[src/rtl/rhs_spi_master_gen.sv]
// SPI mode-0 master: one WORD_W-bit CS-low frame per accepted request, MSB first.
// Optional RHS_SPI_MISO_DELAY_EN adds a per-frame MISO sample delay (WAIT state + strobe pipeline).
module rhs_spi_master_gen #(
    parameter int WORD_W    = 32,
    parameter int CLK_DIV   = 2,
    parameter int CS_GAP    = 16,
    parameter int MAX_DELAY = 15
) (
    input  logic                             clk,
    input  logic                             rst,
    input  logic                             in_valid,
    output logic                             in_ready,
    input  logic [WORD_W-1:0]                data_in,
`ifdef RHS_SPI_MISO_DELAY_EN
    input  logic [$clog2(MAX_DELAY+1)-1:0]   miso_delay,
`endif
    output logic                             out_valid,
    output logic [WORD_W-1:0]                data_out,
    output logic                             busy,
    output logic                             sclk,
    output logic                             mosi,
    output logic                             cs,
    input  logic                             miso
);

    localparam int CNT_MAX = (CLK_DIV > CS_GAP) ? CLK_DIV : CS_GAP;
    localparam int CW      = $clog2(CNT_MAX + 1);
    localparam int BW      = $clog2(WORD_W);
    localparam logic [CW-1:0] DIV_LAST = CW'(CLK_DIV - 1);
    localparam logic [CW-1:0] GAP_LAST = CW'(CS_GAP - 1);
    localparam logic [BW-1:0] BIT_MSB  = BW'(WORD_W - 1);

    typedef enum logic [2:0] {
        IDLE  = 3'd0,
        SHIFT = 3'd1,
        TRAIL = 3'd2,
        GAP   = 3'd3
`ifdef RHS_SPI_MISO_DELAY_EN
        ,WAIT = 3'd4
`endif
    } state_t;

    state_t            state_r, state_n;
    logic [CW-1:0]     cnt_r, cnt_n;
    logic [BW-1:0]     bit_r, bit_n;
    logic              sclk_r, sclk_n, cs_r, cs_n, mosi_r, mosi_n;
    logic [WORD_W-1:0] tx_r, tx_n, rx_r, rx_n, data_out_r, data_out_n;
    logic              out_valid_r, out_valid_n, busy_r, busy_n, ready_r, ready_n;
    logic              nom_s, cap_s, done_s;

`ifdef RHS_SPI_MISO_DELAY_EN
    localparam int DW = $clog2(MAX_DELAY + 1);
    localparam int PW = (MAX_DELAY > 0) ? MAX_DELAY : 1;
    logic [DW-1:0]     dly_r, dly_n, dly_sat_s;
    logic [PW-1:0]     pipe_r, pipe_n;
    logic [BW:0]       cap_r, cap_n;
`endif

    // Next-state, datapath and registered-output computation.
    always_comb begin
        state_n     = state_r;
        cnt_n       = cnt_r;
        bit_n       = bit_r;
        sclk_n      = sclk_r;
        cs_n        = cs_r;
        mosi_n      = mosi_r;
        tx_n        = tx_r;
        rx_n        = rx_r;
        data_out_n  = data_out_r;
        out_valid_n = 1'b0;
        busy_n      = busy_r;
        ready_n     = ready_r;
        nom_s       = (state_r == SHIFT) && sclk_r && (cnt_r == {CW{1'b0}});

`ifdef RHS_SPI_MISO_DELAY_EN
        dly_n  = dly_r;
        pipe_n = (pipe_r << 1) | PW'(nom_s);
        if ({1'b0, miso_delay} > (DW+1)'(MAX_DELAY)) begin
            dly_sat_s = DW'(MAX_DELAY);
        end else begin
            dly_sat_s = miso_delay;
        end
        // Tap the strobe pipeline at the latched delay; delay 0 uses the nominal strobe.
        cap_s = 1'b0;
        if (dly_r == {DW{1'b0}}) begin
            cap_s = nom_s;
        end else begin
            for (int i = 0; i < PW; i++) begin
                if (dly_r == DW'(i + 1)) begin
                    cap_s = pipe_r[i];
                end else begin
                    cap_s = cap_s;
                end
            end
        end
        if (cap_s) begin
            cap_n = cap_r + 1'b1;
        end else begin
            cap_n = cap_r;
        end
        done_s = (cap_r == (BW+1)'(WORD_W)) || (cap_s && (cap_r == (BW+1)'(WORD_W - 1)));
`else
        cap_s  = nom_s;
        done_s = 1'b1;
`endif

        if (cap_s) begin
            rx_n = {rx_r[WORD_W-2:0], miso};
        end else begin
            rx_n = rx_r;
        end

        case (state_r)
            IDLE: begin
                busy_n  = 1'b0;
                cs_n    = 1'b1;
                sclk_n  = 1'b0;
                mosi_n  = 1'b0;
                ready_n = 1'b1;
                if (in_valid && ready_r) begin
                    state_n = SHIFT;
                    cs_n    = 1'b0;
                    mosi_n  = data_in[WORD_W-1];
                    tx_n    = data_in;
                    cnt_n   = {CW{1'b0}};
                    bit_n   = BIT_MSB;
                    busy_n  = 1'b1;
                    ready_n = 1'b0;
`ifdef RHS_SPI_MISO_DELAY_EN
                    dly_n   = dly_sat_s;
                    cap_n   = {(BW+1){1'b0}};
                    pipe_n  = {PW{1'b0}};
`endif
                end else begin
                    state_n = IDLE;
                end
            end
            SHIFT: begin
                if (cnt_r == DIV_LAST) begin
                    cnt_n = {CW{1'b0}};
                    if (!sclk_r) begin
                        sclk_n = 1'b1;
                    end else begin
                        // Falling edge: advance to the next bit, or leave SHIFT after bit 0.
                        sclk_n = 1'b0;
                        if (bit_r == {BW{1'b0}}) begin
                            state_n = TRAIL;
                        end else begin
                            bit_n  = bit_r - 1'b1;
                            tx_n   = tx_r << 1;
                            mosi_n = tx_r[WORD_W-2];
                        end
                    end
                end else begin
                    cnt_n = cnt_r + 1'b1;
                end
            end
            TRAIL: begin
                if (cnt_r == DIV_LAST) begin
                    cnt_n   = {CW{1'b0}};
                    state_n = GAP;
                    cs_n    = 1'b1;
                    mosi_n  = 1'b0;
                end else begin
                    cnt_n = cnt_r + 1'b1;
                end
            end
            GAP: begin
                if (cnt_r == GAP_LAST) begin
                    cnt_n = {CW{1'b0}};
                    if (done_s) begin
                        state_n     = IDLE;
                        out_valid_n = 1'b1;
                        ready_n     = 1'b1;
                        data_out_n  = rx_n;
                    end else begin
`ifdef RHS_SPI_MISO_DELAY_EN
                        state_n = WAIT;
`else
                        state_n = GAP;
`endif
                    end
                end else begin
                    cnt_n = cnt_r + 1'b1;
                end
            end
`ifdef RHS_SPI_MISO_DELAY_EN
            WAIT: begin
                if (done_s) begin
                    state_n     = IDLE;
                    out_valid_n = 1'b1;
                    ready_n     = 1'b1;
                    data_out_n  = rx_n;
                end else begin
                    state_n = WAIT;
                end
            end
`endif
            default: begin
                state_n = IDLE;
                cs_n    = 1'b1;
                sclk_n  = 1'b0;
                mosi_n  = 1'b0;
                busy_n  = 1'b0;
                ready_n = 1'b1;
            end
        endcase
    end

    // State and output registers with synchronous reset.
    always_ff @(posedge clk) begin
        if (rst) begin
            state_r     <= IDLE;
            cnt_r       <= {CW{1'b0}};
            bit_r       <= {BW{1'b0}};
            sclk_r      <= 1'b0;
            cs_r        <= 1'b1;
            mosi_r      <= 1'b0;
            tx_r        <= {WORD_W{1'b0}};
            rx_r        <= {WORD_W{1'b0}};
            data_out_r  <= {WORD_W{1'b0}};
            out_valid_r <= 1'b0;
            busy_r      <= 1'b0;
            ready_r     <= 1'b1;
`ifdef RHS_SPI_MISO_DELAY_EN
            dly_r       <= {DW{1'b0}};
            pipe_r      <= {PW{1'b0}};
            cap_r       <= {(BW+1){1'b0}};
`endif
        end else begin
            state_r     <= state_n;
            cnt_r       <= cnt_n;
            bit_r       <= bit_n;
            sclk_r      <= sclk_n;
            cs_r        <= cs_n;
            mosi_r      <= mosi_n;
            tx_r        <= tx_n;
            rx_r        <= rx_n;
            data_out_r  <= data_out_n;
            out_valid_r <= out_valid_n;
            busy_r      <= busy_n;
            ready_r     <= ready_n;
`ifdef RHS_SPI_MISO_DELAY_EN
            dly_r       <= dly_n;
            pipe_r      <= pipe_n;
            cap_r       <= cap_n;
`endif
        end
    end

    assign in_ready  = ready_r;
    assign out_valid = out_valid_r;
    assign data_out  = data_out_r;
    assign busy      = busy_r;
    assign sclk      = sclk_r;
    assign mosi      = mosi_r;
    assign cs        = cs_r;

endmodule

[config.mk]
export PLATFORM = ihp-sg13g2
export DESIGN_NAME = rhs_spi_master_gen
export DESIGN_NICKNAME = d
export VERILOG_FILES = /design/src/rtl/rhs_spi_master_gen.sv
export SDC_FILE = /design/constraint.sdc
export NUM_CORES = 1
export LEC_CHECK = 0
export BUFFER_PORTS_ARGS = -buffer_cell sg13g2_buf_1
export CAP_MARGIN = 40
export CORE_MARGIN = 20
export CORE_UTILIZATION = 53
export DETAILED_ROUTE_END_ITERATION = 7
export PLACE_DENSITY = 0.86
export SLEW_MARGIN = 20
export SYNTH_ARGS = -nofsm -noshare
export SYNTH_HDL_FRONTEND = slang
export SYNTH_SLANG_ARGS = --single-unit
export TNS_END_PERCENT = 1
[constraint.sdc]
create_clock -name clk -period 1.09 [get_ports clk]
set_input_delay 0.218 -clock clk [delete_from_list [all_inputs] [get_ports clk]]
set_output_delay 0.218 -clock clk [all_outputs]
set_load 0.005 [all_outputs]
[ihp-sg13g2_excerpts/config.mk]
# From ihp-sg13g2/config.mk (excerpt)
# The design's config.mk overrides what is set with ?=.
export DONT_USE_CELLS += \
sg13g2_lgcp_1 \
sg13g2_sighold \
sg13g2_slgcp_1 \
sg13g2_dfrbp_2
export IO_PLACER_V ?= Metal2
export IO_PLACER_H ?= Metal3
export CORE_MARGIN ?= 17.5
export PLACE_DENSITY ?= 0.65
export MIN_ROUTING_LAYER    ?= Metal2
export MAX_ROUTING_LAYER    ?= Metal5
[ihp-sg13g2_excerpts/tech.lef]
# From ihp-sg13g2/lef/sg13g2_tech.lef (excerpt)
LAYER Metal2
  TYPE ROUTING ;
  DIRECTION VERTICAL ;
  PITCH 0.48 ;
  WIDTH 0.20 ;
END Metal2
LAYER Metal3
  TYPE ROUTING ;
  DIRECTION HORIZONTAL ;
  PITCH 0.42 ;
  WIDTH 0.20 ;
END Metal3
LAYER Metal4
  TYPE ROUTING ;
  DIRECTION VERTICAL ;
  PITCH 0.48 ;
  WIDTH 0.20 ;
END Metal4
LAYER Metal5
  TYPE ROUTING ;
  DIRECTION HORIZONTAL ;
  PITCH 0.42 ;
  WIDTH 0.20 ;
END Metal5
# From ihp-sg13g2/lef/sg13g2_stdcell.lef (excerpt)
SITE CoreSite
  CLASS CORE ;
  SIZE 0.48 BY 3.78 ;
END CoreSite
[ihp-sg13g2_excerpts/setRC.tcl]
# From ihp-sg13g2/setRC.tcl (excerpt)
# Resistance in kohm and capacitance in pF, per um of wire. Final timing uses extracted values instead.
set_layer_rc -layer Metal2 -resistance 2.53519E-03 -capacitance 1.69121E-04
set_layer_rc -layer Metal3 -resistance 1.54329E-03 -capacitance 1.82832E-04
set_layer_rc -layer Metal4 -resistance 6.31424E-04 -capacitance 1.66454E-04
set_layer_rc -layer Metal5 -resistance 6.84051E-04 -capacitance 8.57431E-05
set_wire_rc -signal -resistance 2.07259E-03 -capacitance 1.73072E-04
set_wire_rc -clock -resistance 2.48603E-03 -capacitance 1.44812E-04
[ihp-sg13g2_excerpts/cells.lib]
/* Parts of the Liberty data used for synthesis and timing (excerpt, values as in the source). It
   holds, for a selection of cell families, the type with the most instances after synthesis of run
   1. Some cells of the worst setup path after synthesis of run 1 are included. Some of that path's
   arcs have their delay table, with only the index points near the path's slews and loads. Of an
   arc's conditions, only those that set its delay on the path are kept. Other cells, attributes and
   tables are omitted. */
/* ihp-sg13g2/lib/sg13g2_stdcell_typ_1p20V_25C.lib */
library (sg13g2_stdcell_typ_1p20V_25C) {
  delay_model : table_lookup;
  capacitive_load_unit (1,pf);
  leakage_power_unit : "1pW";
  time_unit : "1ns";
  voltage_unit : "1V";
  input_threshold_pct_fall : 50;
  input_threshold_pct_rise : 50;
  nom_temperature : 25;
  nom_voltage : 1.2;
  output_threshold_pct_fall : 50;
  output_threshold_pct_rise : 50;
  slew_lower_threshold_pct_fall : 20;
  slew_lower_threshold_pct_rise : 20;
  slew_upper_threshold_pct_fall : 80;
  slew_upper_threshold_pct_rise : 80;
  operating_conditions (sg13g2_stdcell_typ_1p20V_25C) {
    process : 1;
    temperature : 25;
    voltage : 1.2;
  }
  lu_table_template (TIMING_DELAY_7x7ds1) {
    variable_1 : input_net_transition;
    variable_2 : total_output_net_capacitance;
  }
  cell (sg13g2_a21oi_2) {
    area : 14.5152;
    pin (Y) {
      direction : "output";
      function : "!((A1*A2)+B1)";
      timing () {
        related_pin : "A2";
        timing_sense : negative_unate;
        timing_type : combinational;
        cell_fall (TIMING_DELAY_7x7ds1) {
          index_1 ("0.0186, 0.0966");
          index_2 ("0.001, 0.0468");
          values ( \
            "0.0407251, 0.137925", \
            "0.0687005, 0.175312" \
          );
        }
      }
    }
    pin (A1) {
      direction : "input";
      capacitance : 0.00581304;
      rise_capacitance : 0.00575811;
      fall_capacitance : 0.00586796;
    }
    pin (A2) {
      direction : "input";
      capacitance : 0.00608028;
      rise_capacitance : 0.00617136;
      fall_capacitance : 0.0059892;
    }
    pin (B1) {
      direction : "input";
      capacitance : 0.00564011;
      rise_capacitance : 0.00578165;
      fall_capacitance : 0.00549856;
    }
  }
  cell (sg13g2_buf_16) {
    area : 45.36;
    pin (X) {
      direction : "output";
      function : "A";
      timing () {
        related_pin : "A";
        timing_sense : positive_unate;
        timing_type : combinational;
        cell_fall (TIMING_DELAY_7x7ds1) {
          index_1 ("0.0186, 0.0966");
          index_2 ("0.001, 0.3744");
          values ( \
            "0.0631229, 0.12956", \
            "0.100157, 0.167888" \
          );
        }
      }
    }
    pin (A) {
      direction : "input";
      capacitance : 0.0170499;
      rise_capacitance : 0.0173358;
      fall_capacitance : 0.016764;
    }
  }
  cell (sg13g2_dfrbpq_1) {
    area : 48.9888;
    cell_leakage_power : 510.516;
    pin (Q) {
      direction : "output";
      function : "IQ";
    }
    pin (CLK) {
      direction : "input";
      capacitance : 0.00276968;
      rise_capacitance : 0.00296935;
      fall_capacitance : 0.00253673;
    }
    pin (D) {
      direction : "input";
      capacitance : 0.00141962;
      rise_capacitance : 0.00140953;
      fall_capacitance : 0.00142972;
    }
    pin (RESET_B) {
      direction : "input";
      capacitance : 0.00508666;
      rise_capacitance : 0.00509659;
      fall_capacitance : 0.00507838;
    }
    ff (IQ,IQN) {
      clear : "RESET_B'";
      clocked_on : "CLK";
      next_state : "D";
    }
  }
  cell (sg13g2_mux2_1) {
    area : 18.144;
    cell_leakage_power : 246.339;
    pin (X) {
      direction : "output";
      function : "(!S*A0)+(S*A1)";
      timing () {
        related_pin : "S";
        timing_sense : negative_unate;
        timing_type : combinational;
        when : "(A0 * !A1)";
        cell_rise (TIMING_DELAY_7x7ds1) {
          index_1 ("0.0186, 0.0966, 0.174");
          index_2 ("0.001, 0.0234, 0.039");
          values ( \
            "0.115562, 0.184804, 0.228487", \
            "0.148863, 0.218209, 0.261906", \
            "0.169573, 0.238893, 0.282511" \
          );
        }
      }
    }
    pin (A0) {
      direction : "input";
      capacitance : 0.00278055;
      rise_capacitance : 0.00282301;
      fall_capacitance : 0.00273808;
    }
    pin (A1) {
      direction : "input";
      capacitance : 0.00288461;
      rise_capacitance : 0.0029269;
      fall_capacitance : 0.00284232;
    }
    pin (S) {
      direction : "input";
      capacitance : 0.00505031;
      rise_capacitance : 0.00509659;
      fall_capacitance : 0.00500403;
    }
  }
  cell (sg13g2_nand3_1) {
    area : 9.072;
    cell_leakage_power : 87.1848;
    pin (Y) {
      direction : "output";
      function : "!(A*B*C)";
    }
    pin (A) {
      direction : "input";
      capacitance : 0.00287977;
      rise_capacitance : 0.00291574;
      fall_capacitance : 0.0028438;
    }
    pin (B) {
      direction : "input";
      capacitance : 0.00300949;
      rise_capacitance : 0.00311491;
      fall_capacitance : 0.00290407;
    }
    pin (C) {
      direction : "input";
      capacitance : 0.00297917;
      rise_capacitance : 0.00310025;
      fall_capacitance : 0.00285809;
    }
  }
  cell (sg13g2_nand4_1) {
    area : 10.8864;
    pin (Y) {
      direction : "output";
      function : "!(A*B*C*D)";
      timing () {
        related_pin : "D";
        timing_sense : negative_unate;
        timing_type : combinational;
        cell_fall (TIMING_DELAY_7x7ds1) {
          index_1 ("0.174, 0.3294");
          index_2 ("0.001, 0.0234");
          values ( \
            "0.1265, 0.313436", \
            "0.15249, 0.354015" \
          );
        }
      }
    }
    pin (A) {
      direction : "input";
      capacitance : 0.00287103;
      rise_capacitance : 0.00290247;
      fall_capacitance : 0.00283958;
    }
    pin (B) {
      direction : "input";
      capacitance : 0.00301034;
      rise_capacitance : 0.00310698;
      fall_capacitance : 0.00291369;
    }
    pin (C) {
      direction : "input";
      capacitance : 0.00302907;
      rise_capacitance : 0.00313842;
      fall_capacitance : 0.00291972;
    }
    pin (D) {
      direction : "input";
      capacitance : 0.00299934;
      rise_capacitance : 0.00312127;
      fall_capacitance : 0.00287742;
    }
  }
  cell (sg13g2_nor4_2) {
    area : 21.7728;
    pin (Y) {
      direction : "output";
      function : "!(A+B+C+D)";
      timing () {
        related_pin : "B";
        timing_sense : negative_unate;
        timing_type : combinational;
        cell_rise (TIMING_DELAY_7x7ds1) {
          index_1 ("0.0186, 0.0966, 0.174");
          index_2 ("0.001, 0.0468");
          values ( \
            "0.106402, 0.381209", \
            "0.131772, 0.407908", \
            "0.148284, 0.429142" \
          );
        }
      }
    }
    pin (A) {
      direction : "input";
      capacitance : 0.00575888;
      rise_capacitance : 0.00569235;
      fall_capacitance : 0.0058254;
    }
    pin (B) {
      direction : "input";
      capacitance : 0.00571716;
      rise_capacitance : 0.00569981;
      fall_capacitance : 0.0057345;
    }
    pin (C) {
      direction : "input";
      capacitance : 0.00567206;
      rise_capacitance : 0.00570015;
      fall_capacitance : 0.00564397;
    }
    pin (D) {
      direction : "input";
      capacitance : 0.00553397;
      rise_capacitance : 0.00571868;
      fall_capacitance : 0.00534926;
    }
  }
}
* The excerpt's cells in the synthesized netlist of run 1
Instances and area:
- dfrbpq_1 | number 113, area 5535.7 um^2
- nand3_1 | number 94, area 852.8 um^2
- nand4_1 | number 67, area 729.4 um^2
- mux2_1 | number 62, area 1124.9 um^2
- a21oi_2 | number 25, area 362.9 um^2
- buf_16 | number 3, area 136.1 um^2
- nor4_2 | number 1, area 21.8 um^2
- types not in the excerpt (24) | number 308, area 2627.1 um^2
- total | number 673, area 11390.7 um^2

* Slew, load and delay along the worst setup path after synthesis of run 1
Ideal clock, no wire load.
Launch: path kind reg-to-reg, clock arrival at the launching flip-flop 0.0000 ns
Arcs:
- dfrbpq_1 | arc CLK->Q, edge in and out rise->fall, input slew 0.0000 ns, fanout 1, load 0.0036 pF, cell delay 0.1515 ns, arrival at the output 0.1515 ns
- buf_4 | arc A->X, edge in and out fall->fall, input slew 0.0218 ns, fanout 7, load 0.0221 pF, cell delay 0.0786 ns, arrival at the output 0.2302 ns
- nor4_2 | arc B->Y, edge in and out fall->rise, input slew 0.0319 ns, fanout 7, load 0.0207 pF, cell delay 0.2289 ns, arrival at the output 0.4590 ns
- nand4_1 | arc D->Y, edge in and out rise->fall, input slew 0.2325 ns, fanout 1, load 0.0036 pF, cell delay 0.1582 ns, arrival at the output 0.6172 ns
- buf_4 | arc A->X, edge in and out fall->fall, input slew 0.0902 ns, fanout 5, load 0.0603 pF, cell delay 0.1385 ns, arrival at the output 0.7557 ns
- buf_16 | arc A->X, edge in and out fall->fall, input slew 0.0608 ns, fanout 10, load 0.0500 pF, cell delay 0.0920 ns, arrival at the output 0.8477 ns
- mux2_1 | arc S->X, edge in and out fall->rise, input slew 0.0266 ns, fanout 2, load 0.0092 pF, cell delay 0.1442 ns, arrival at the output 0.9919 ns
- a21oi_2 | arc A2->Y, edge in and out rise->fall, input slew 0.0549 ns, fanout 1, load 0.0014 pF, cell delay 0.0547 ns, arrival at the output 1.0466 ns
End of the path: arrival 1.0466 ns, required time 0.9638 ns, slack -0.0829 ns

==> metrics.yaml, run 1 <==
status: "finished with violations"
violations: "fanout limit, setup timing"
crit_arrival_ns: 1.41
min_from: "data_in[0]"
max_freq_mhz: 842
period_share_pct: 109
ant_nets: 0
avgSynthCellArea_um2: 16.9
worst-slew-pin-transition_ns: 0.208
drive_gt1_share_pct: 20.9
finalSetupViolations: 67
rsz0062_at_grt: "true"
ys.flop_type: "dfrbpq_1"
wl_um: 25400
fillers: 821
dp.cells: 934
antenna_cells: 0
io-pin-count: 74
start_util_pct: 54.2
r2r_start: "cnt_r[1]"
maxCapViolations: 0
synth_cell_types: 31
remaining_drc_errors: 0
start_kind: "register"
antenna_found_initial: 0
wl_per_cell_um: 25.1
period_needed_ns: 1.19
setup_ws_ns: -0.0976
die-height_um: 187
slew_violations: 0
drt_first_iter_violations: 420
grt_pass1_wl_um: 40000
tap_cells: 0
cts_tree: "done"
finalSetupTns_ns: -2.25
cts.reportedPaths.clkPinSlew_ns: 0.02
grt_pass1_vias: 6127
yosysWarnings: 1
power.density_nw_per_um2: 806
dpl.hpwl_um: 17100
cts_root_buf: "buf_8"
drv_fanout: 1
cpMostUsedCell: "buf_4"
grt_max_degree: 17
cts_sinks: 113
synth_cells: 673
insertion_delay_ns: 0.37
vias: 6101
hold_violations: 0
nets: 1035
numCtsBuffers: 49
slew_headroom_pct: 91.7
syn_area_um2: 11400
instances_no_fill: 1012
worst_path_max_delay_cell: "dfrbpq_2"
firstDrtPassIters: 5
fp-row-count: 38
cp.required_ns: 1.32
port_buffers: 73
p_leak_nw: 470
ir_drop_mv: 14.3
dieArea_um2: 34800
crit_type: "reg -> reg"
core_area_um2: 21000
worst_clock_skew_ns: 0.0122
yosysSeqAreaShare_pct: 48.6
synth-seq-cells: 113
clk_path_buf_depth: 3
h-tree-depth: 5
viasPerCell: 6.03
gp_congestion: 0.493
grt_overflow: 0
grt_usage_pct: 9.97
die_w_um: 187
crit_fanout: 6
hold_class: "in -> reg"
cp-end-kind: "register"
syn2layout_area_growth_pct: 39.9
critPathMaxStageDelay_ns: 0.20
cp_cell_sequence: "nor4_2 -> nand4_1 -> buf_4 -> buf_4 -> mux2_1 -> nor2_1"
crit_start: "cnt_r[1]"
[routing by layer]
layer / up-vias / track usage [%] / wire [um]
Metal3: 229 / 14.8 / 10400
Metal5: - / 0 / 23
Metal4: 8 / 0.482 / 1290
Metal1: 3057 / - / -
Metal2: 2807 / 25.9 / 13700
[critical path, delay by kind of cell (launching register included)]
| kind | cells | cell delay, ns |
|---|---|---|
| and+or+nand+nor | 3 | 0.44 |
| buffers and inverters | 2 | 0.25 |
| DFF | 1 | 0.20 |
| muxes | 1 | 0.17 |
[logic make-up (layout without fill, tap and decap cells)]
group	Yosys count	in the layout	share of synthesized area (%)
and+or+nand+nor	250	250	20.5
DFF	113	113	48.6
buffers and inverters	114	341	7.92
other	1	113	0.0637
muxes	62	62	9.88
AOI/OAI and AO/OA	133	133	13.0
[state kept, by name, summed over array words and instances, names as in the netlist]
signal     cells
cs             1
in_ready       1
rx_r          32
state_r        2
cnt_r          5
out_valid      1
busy           1
sclk           1
bit_r          5
mosi           1
data_out      32
tx_r          31
[timing repair]
action | in CTS | in global routing
gates resized for setup | 17 | 50
setup buffers | 5 | 9
setup endpoints to repair | 104 | 110
pin swaps | 8 | 13
endpoints found under the hold margin | 0 | 0
hold buffers | 0 | 0
[per-stage QoR]
step / hold WS (ns) / total power [mW] / cell area, um2 / worst slack (ns) / utilization [%]
3_5_place_dp: 0.308 / 6.64 / 14000 / -0.143 / 66.3
2_1_floorplan: 0.285 / 6.29 / 12200 / -0.0728 / -
6_report: 0.101 / 12.8 / 15900 / -0.0976 / 75.8
5_1_grt: 0.104 / 13.2 / 15900 / -0.158 / 75.8
4_1_cts: 0.0859 / 12.8 / 15700 / -0.0663 / 74.5
3_3_place_gp: 0.291 / 6.62 / 13900 / -0.140 / 66.3
[layout by cell type, fill, tap and decap left out, drive strengths merged, types with 2 or more instances in the layout]
cell type and instances:
buf 283, tiehi 113, dfrbpq 113, nand3 94
nand4 67, mux2 62, inv 58, a21oi 48
o21ai 47, nor2 45, a21o 31, nand2 15
nor4 6, and2 5, nand2b 4, a221oi 4
a22oi 3, nor3 3, or3 2, nand3b 2
or2 2, nor2b 2
[final timing paths]
kind	endpoint	slack, ns	cells after the start
max	rx_r[30]	-0.1	6
min	tx_r[0]	0.10	3
max reg2reg	rx_r[30]	-0.1	6
min reg2reg	busy	0.30	2
[power by group]
group	internal, mW	switching [mW]	total (mW)
Combinational	0.404	0.458	0.862
Sequential	5.77	0.0599	5.83
Clock	4.38	1.77	6.16
Total	10.6	2.29	12.8
[Yosys cell counts, types with 2 or more instances]
cell,instances,area [um2]
dfrbpq_1,113,5540
nand3_1,94,853
nand4_1,67,729
mux2_1,62,1120
buf_1,56,406
o21ai_1,47,426
nor2_1,45,327
inv_1,43,234
a21o_1,31,394
a21oi_2,25,363
a21oi_1,23,209
nand2_1,15,109
buf_2,9,81.6
and2_1,5,45.4
nor4_1,5,54.4
a221oi_1,4,58.1
nand2b_1,4,36.3
a22oi_1,3,32.5
buf_16,3,136
buf_4,3,43.5
nand3b_1,2,25.4
nor2b_1,2,18.1
nor3_1,2,18.1
or2_1,2,18.1
or3_1,2,25.4
[final cells by class]
| cell class | instances | area (um2) | area share [%] |
|---|---|---|---|
| sequential | 113 | 5550 | 34.8 |
| multi-input combinational | 445 | 5090 | 31.9 |
| timing repair buffer | 234 | 2660 | 16.7 |
| clock buffer | 49 | 1500 | 9.44 |
| tie | 113 | 820 | 5.15 |
| inverter | 43 | 234 | 1.47 |
| clock inverter | 15 | 81.6 | 0.512 |
(Power assumes the default switching activity.)
==> run 2, diff against run 1 <==
--- a/config.mk
+++ b/config.mk
@@ -7,7 +7,6 @@
 export LEC_CHECK = 0
 export BUFFER_PORTS_ARGS = -buffer_cell sg13g2_buf_1
 export CAP_MARGIN = 40
-export CORE_MARGIN = 20
 export CORE_UTILIZATION = 53
 export DETAILED_ROUTE_END_ITERATION = 7
 export PLACE_DENSITY = 0.86
==> metrics.yaml, run 2 (synthesized netlist as in run 1, its figures left out) <==
status: "finished with violations"
violations: "fanout limit, setup timing"
fp-row-count: 38
vias: 6095
cts_root_buf: "buf_8"
dp.cells: 933
antenna_cells: 0
start_util_pct: 54.3
total_power_mw: 12.9
nets: 1027
crit_arrival_ns: 1.42
p_leak_nw: 478
remaining_drc_errors: 0
final_common_cell: "buf_1"
place_area_um2: 13800
dp_slack_ns: -0.143
die_w_um: 182
numCtsBuffers: 49
io-pin-count: 74
hold_class: "in -> reg"
utilization_pct: 75.3
hold_depth: 3
fillers: 803
period_needed_ns: 1.19
insertion_delay_ns: 0.37
syn2layout_area_growth_pct: 38.6
clk_path_buf_depth: 3
drv_fanout: 1
die-height_um: 182
worst_clock_skew_ns: 0.00666
slew_headroom_pct: 92.5
holdWs_ns: 0.0889
cp.required_ns: 1.32
finalSetupTns_ns: -2.91
wl_metal3_um: 10400
final_cell_area_um2: 15800
grt_pass1_wl_um: 40000
cts_sinks: 113
start_kind: "register"
core_area_um2: 21000
slew_violations: 0
antenna_found_initial: 0
drive_gt1_share_pct: 18.6
cp-end-kind: "register"
tap_cells: 0
h-tree-depth: 5
wl_metal2_um: 13400
dieArea_um2: 33000
cts.reportedPaths.clkPinSlew_ns: 0.03
seqCellArea_um2: 5550
crit_type: "reg -> reg"
cts_tree: "done"
viasPerCell: 6.07
rsz0062_at_grt: "true"
multiInputGateArea_um2: 5010
cts_hold_buf: 0
grt_max_degree: 17
rr_worst_depth: 7
route.metal4.wl_um: 1740
grt_usage_pct: 10.4
instances_no_fill: 1004
maxCapViolations: 0
dpl.hpwl_um: 17100
worst-slew-pin-transition_ns: 0.188
power.density_nw_per_um2: 815
drt_first_iter_violations: 526
gp_congestion: 0.501
finalSetupViolations: 83
crit_fanout: 8
period_share_pct: 109
firstDrtPassIters: 4
max_freq_mhz: 844
ir_drop_mv: 23.6
setup_ws_ns: -0.0952
grt_pass1_vias: 6052
grt_overflow: 0
layout_common_cells: "buf_1 (133), tiehi (113), dfrbpq_1 (107), nand3_1 (94), buf_8 (73)"
wl_per_cell_um: 25.4
port_buffers: 73
wl_um: 25500
hold_violations: 0
regToRegSetupSlack_ns: -0.1
ant_nets: 0
run 2: layout make-up:
cell class	count	share of cell area, %
multi-input combinational	445	31.7
inverter	43	1.48
tie	113	5.20
sequential	113	35.1
clock inverter	15	0.517
timing repair buffer	226	16.4
clock buffer	49	9.53
run 2: critical path: stages (launching register included):
cell and delay, ns:
dfrbpq_2 0.21, buf_8 0.09, nand4_1 0.15, nor3_2 0.19, buf_8 0.16, buf_8 0.09
o21ai_1 0.07, a21oi_1 0.08
run 2: routing by layer:
metal   vias to the layer above  share of wire [%]  track usage, %
Metal5                        -                  0               0
Metal1                     3054                  -               -
Metal4                        0                6.8           0.327
Metal2                     2734                 53            27.7
Metal3                      307                 41            15.1
run 2: power breakdown:
group / total [mW] / switching (mW) / internal [mW]
sequential: 5.82 / 0.0614 / 5.76
clock: 6.18 / 1.79 / 4.38
combinational: 0.866 / 0.461 / 0.405
run 2: final timing paths:
check	start	endpoint
worst min-delay path	data_in[0]	tx_r[0]
worst min register to register	busy	busy
worst max-delay path	state_r[0]	data_out[31]
worst max register to register	state_r[0]	data_out[31]
run 2: what timing repair did:
action / in CTS / in global routing
pin swaps: 7 / 22
setup endpoints to repair: 91 / 108
setup buffers: 5 / 2
gates resized for setup: 36 / 16
==> run 3, diff against run 2 <==
--- a/config.mk
+++ b/config.mk
@@ -9,6 +9,7 @@
 export CAP_MARGIN = 40
 export CORE_UTILIZATION = 53
 export DETAILED_ROUTE_END_ITERATION = 7
+export GPL_TIMING_DRIVEN = 0
 export PLACE_DENSITY = 0.86
 export SLEW_MARGIN = 20
 export SYNTH_ARGS = -nofsm -noshare
==> metrics.yaml, run 3 (synthesized netlist as in run 1, its figures left out) <==
die_w_um: 182
cts_hold_buf: 0
dp.cells: 918
wl_metal3_um: 11000
die-height_um: 182
violations: "fanout limit, setup timing"
route.metal4.wl_um: 1990
rsz0062_at_grt: "true"
max_freq_mhz: 795
utilization_pct: 75.4
ir_drop_mv: 32.4
wl_um: 28000
grt_util_metal2_pct: 30.8
period_share_pct: 115
regToRegSetupSlack_ns: -0.17
viasPerCell: 6.36
wl_per_cell_um: 27.9
hold_violations: 0
rr_worst_depth: 8
dpl.hpwl_um: 17700
grt_max_degree: 17
place_area_um2: 13200
cts.reportedPaths.clkPinSlew_ns: 0.03
antenna_found_initial: 0
crit_type: "reg -> reg"
crit_fanout: 8
dp_slack_ns: -0.642
dieArea_um2: 33000
port_buffers: 72
crit_arrival_ns: 1.50
status: "finished with violations"
cts_tree: "done"
grt_pass1_vias: 6259
period_needed_ns: 1.26
numCtsBuffers: 49
insertion_delay_ns: 0.37
syn2layout_area_growth_pct: 38.8
vias: 6372
tap_cells: 0
min_from: "data_in[0]"
instances_no_fill: 1002
cts_sinks: 113
fp-row-count: 38
cp.required_ns: 1.33
holdWs_ns: 0.109
gr-usage-metal3_pct: 15.6
final_common_cell: "buf_1"
start_util_pct: 54.3
finalSetupViolations: 104
gp_congestion: 0.494
ant_nets: 0
grtUsagemetal4_pct: 0.300
nets: 1025
worst-slew-pin-transition_ns: 0.232
reg2reg_to: "data_out[14]"
grt_pass1_wl_um: 43100
wl_metal2_um: 14900
total_power_mw: 12.8
remaining_drc_errors: 0
h-tree-depth: 5
maxCapViolations: 0
drt_first_iter_violations: 652
io-pin-count: 74
drv_fanout: 1
final_cell_area_um2: 15800
min_to: "tx_r[0]"
layout_common_cells: "buf_1 (138), tiehi (113), dfrbpq_1 (107), nand3_1 (94), nand4_1 (67)"
finalSetupTns_ns: -11.27
worst_clock_skew_ns: 0.00488
cts_root_buf: "buf_8"
hold_depth: 3
grt_overflow: 0
drive_gt1_share_pct: 20.5
slew_violations: 0
hold_class: "in -> reg"
power.density_nw_per_um2: 809
grt_usage_pct: 11.2
core_area_um2: 21000
slew_headroom_pct: 90.8
p_leak_nw: 481
firstDrtPassIters: 5
clk_path_buf_depth: 3
cp-end-kind: "register"
r2r_start: "cnt_r[1]"
top_usage_layer: "Metal2"
setup_ws_ns: -0.168
antenna_cells: 0
start_kind: "register"
## run 3: critical path, cell delays in order (launching register included)
cell and delay, ns:
dfrbpq_2 0.19, buf_8 0.08, nor4_2 0.17, nand4_1 0.14
buf_4 0.14, buf_16 0.09, buf_16 0.08, mux2_2 0.17
a21oi_2 0.07
## run 3: metal layers
| metal | vias up | part of all wire, % |
|---|---|---|
| Metal1 | 3044 | - |
| Metal2 | 2938 | 53 |
| Metal3 | 377 | 39 |
| Metal4 | 13 | 7.1 |
| Metal5 | - | 0.19 |
## run 3: power by group
part,total [mW],switching [mW],internal (mW)
registers,5.83,0.0641,5.77
clock network,6.17,1.79,4.38
logic,0.786,0.462,0.324
## run 3: how the worst max path moves through the flow
stage | startpoint | to | slack, ns | cells after the start
2_1_floorplan | cnt_r[1] | data_out[10] | -0.07 | 7
3_3_place_gp | state_r[0] | data_out[27] | -0.26 | 7
3_5_place_dp | state_r[0] | data_out[23] | -0.64 | 9
4_1_cts | state_r[0] | data_out[30] | -0.11 | 9
5_1_grt | cnt_r[1] | data_out[14] | -0.23 | 8
6_report | cnt_r[1] | data_out[14] | -0.17 | 8
## run 3: repair_timing
item	CTS	global route
pin swaps	19	40
endpoints found under the setup margin	113	112
gates resized for setup	122	65
hold endpoints to repair	0	0
setup buffers	22	2
## run 3: layout make-up
cell class              instances  area [um2]
repair buffers                157        1730
clock buffers                  49        1500
flip-flops and latches        113        5550
clock inverters                15        81.6
tie cells                     113         820
inverters                      43         236
plain buffers                  67         816
multi-input cells             445        5080
fillers                       772        5150
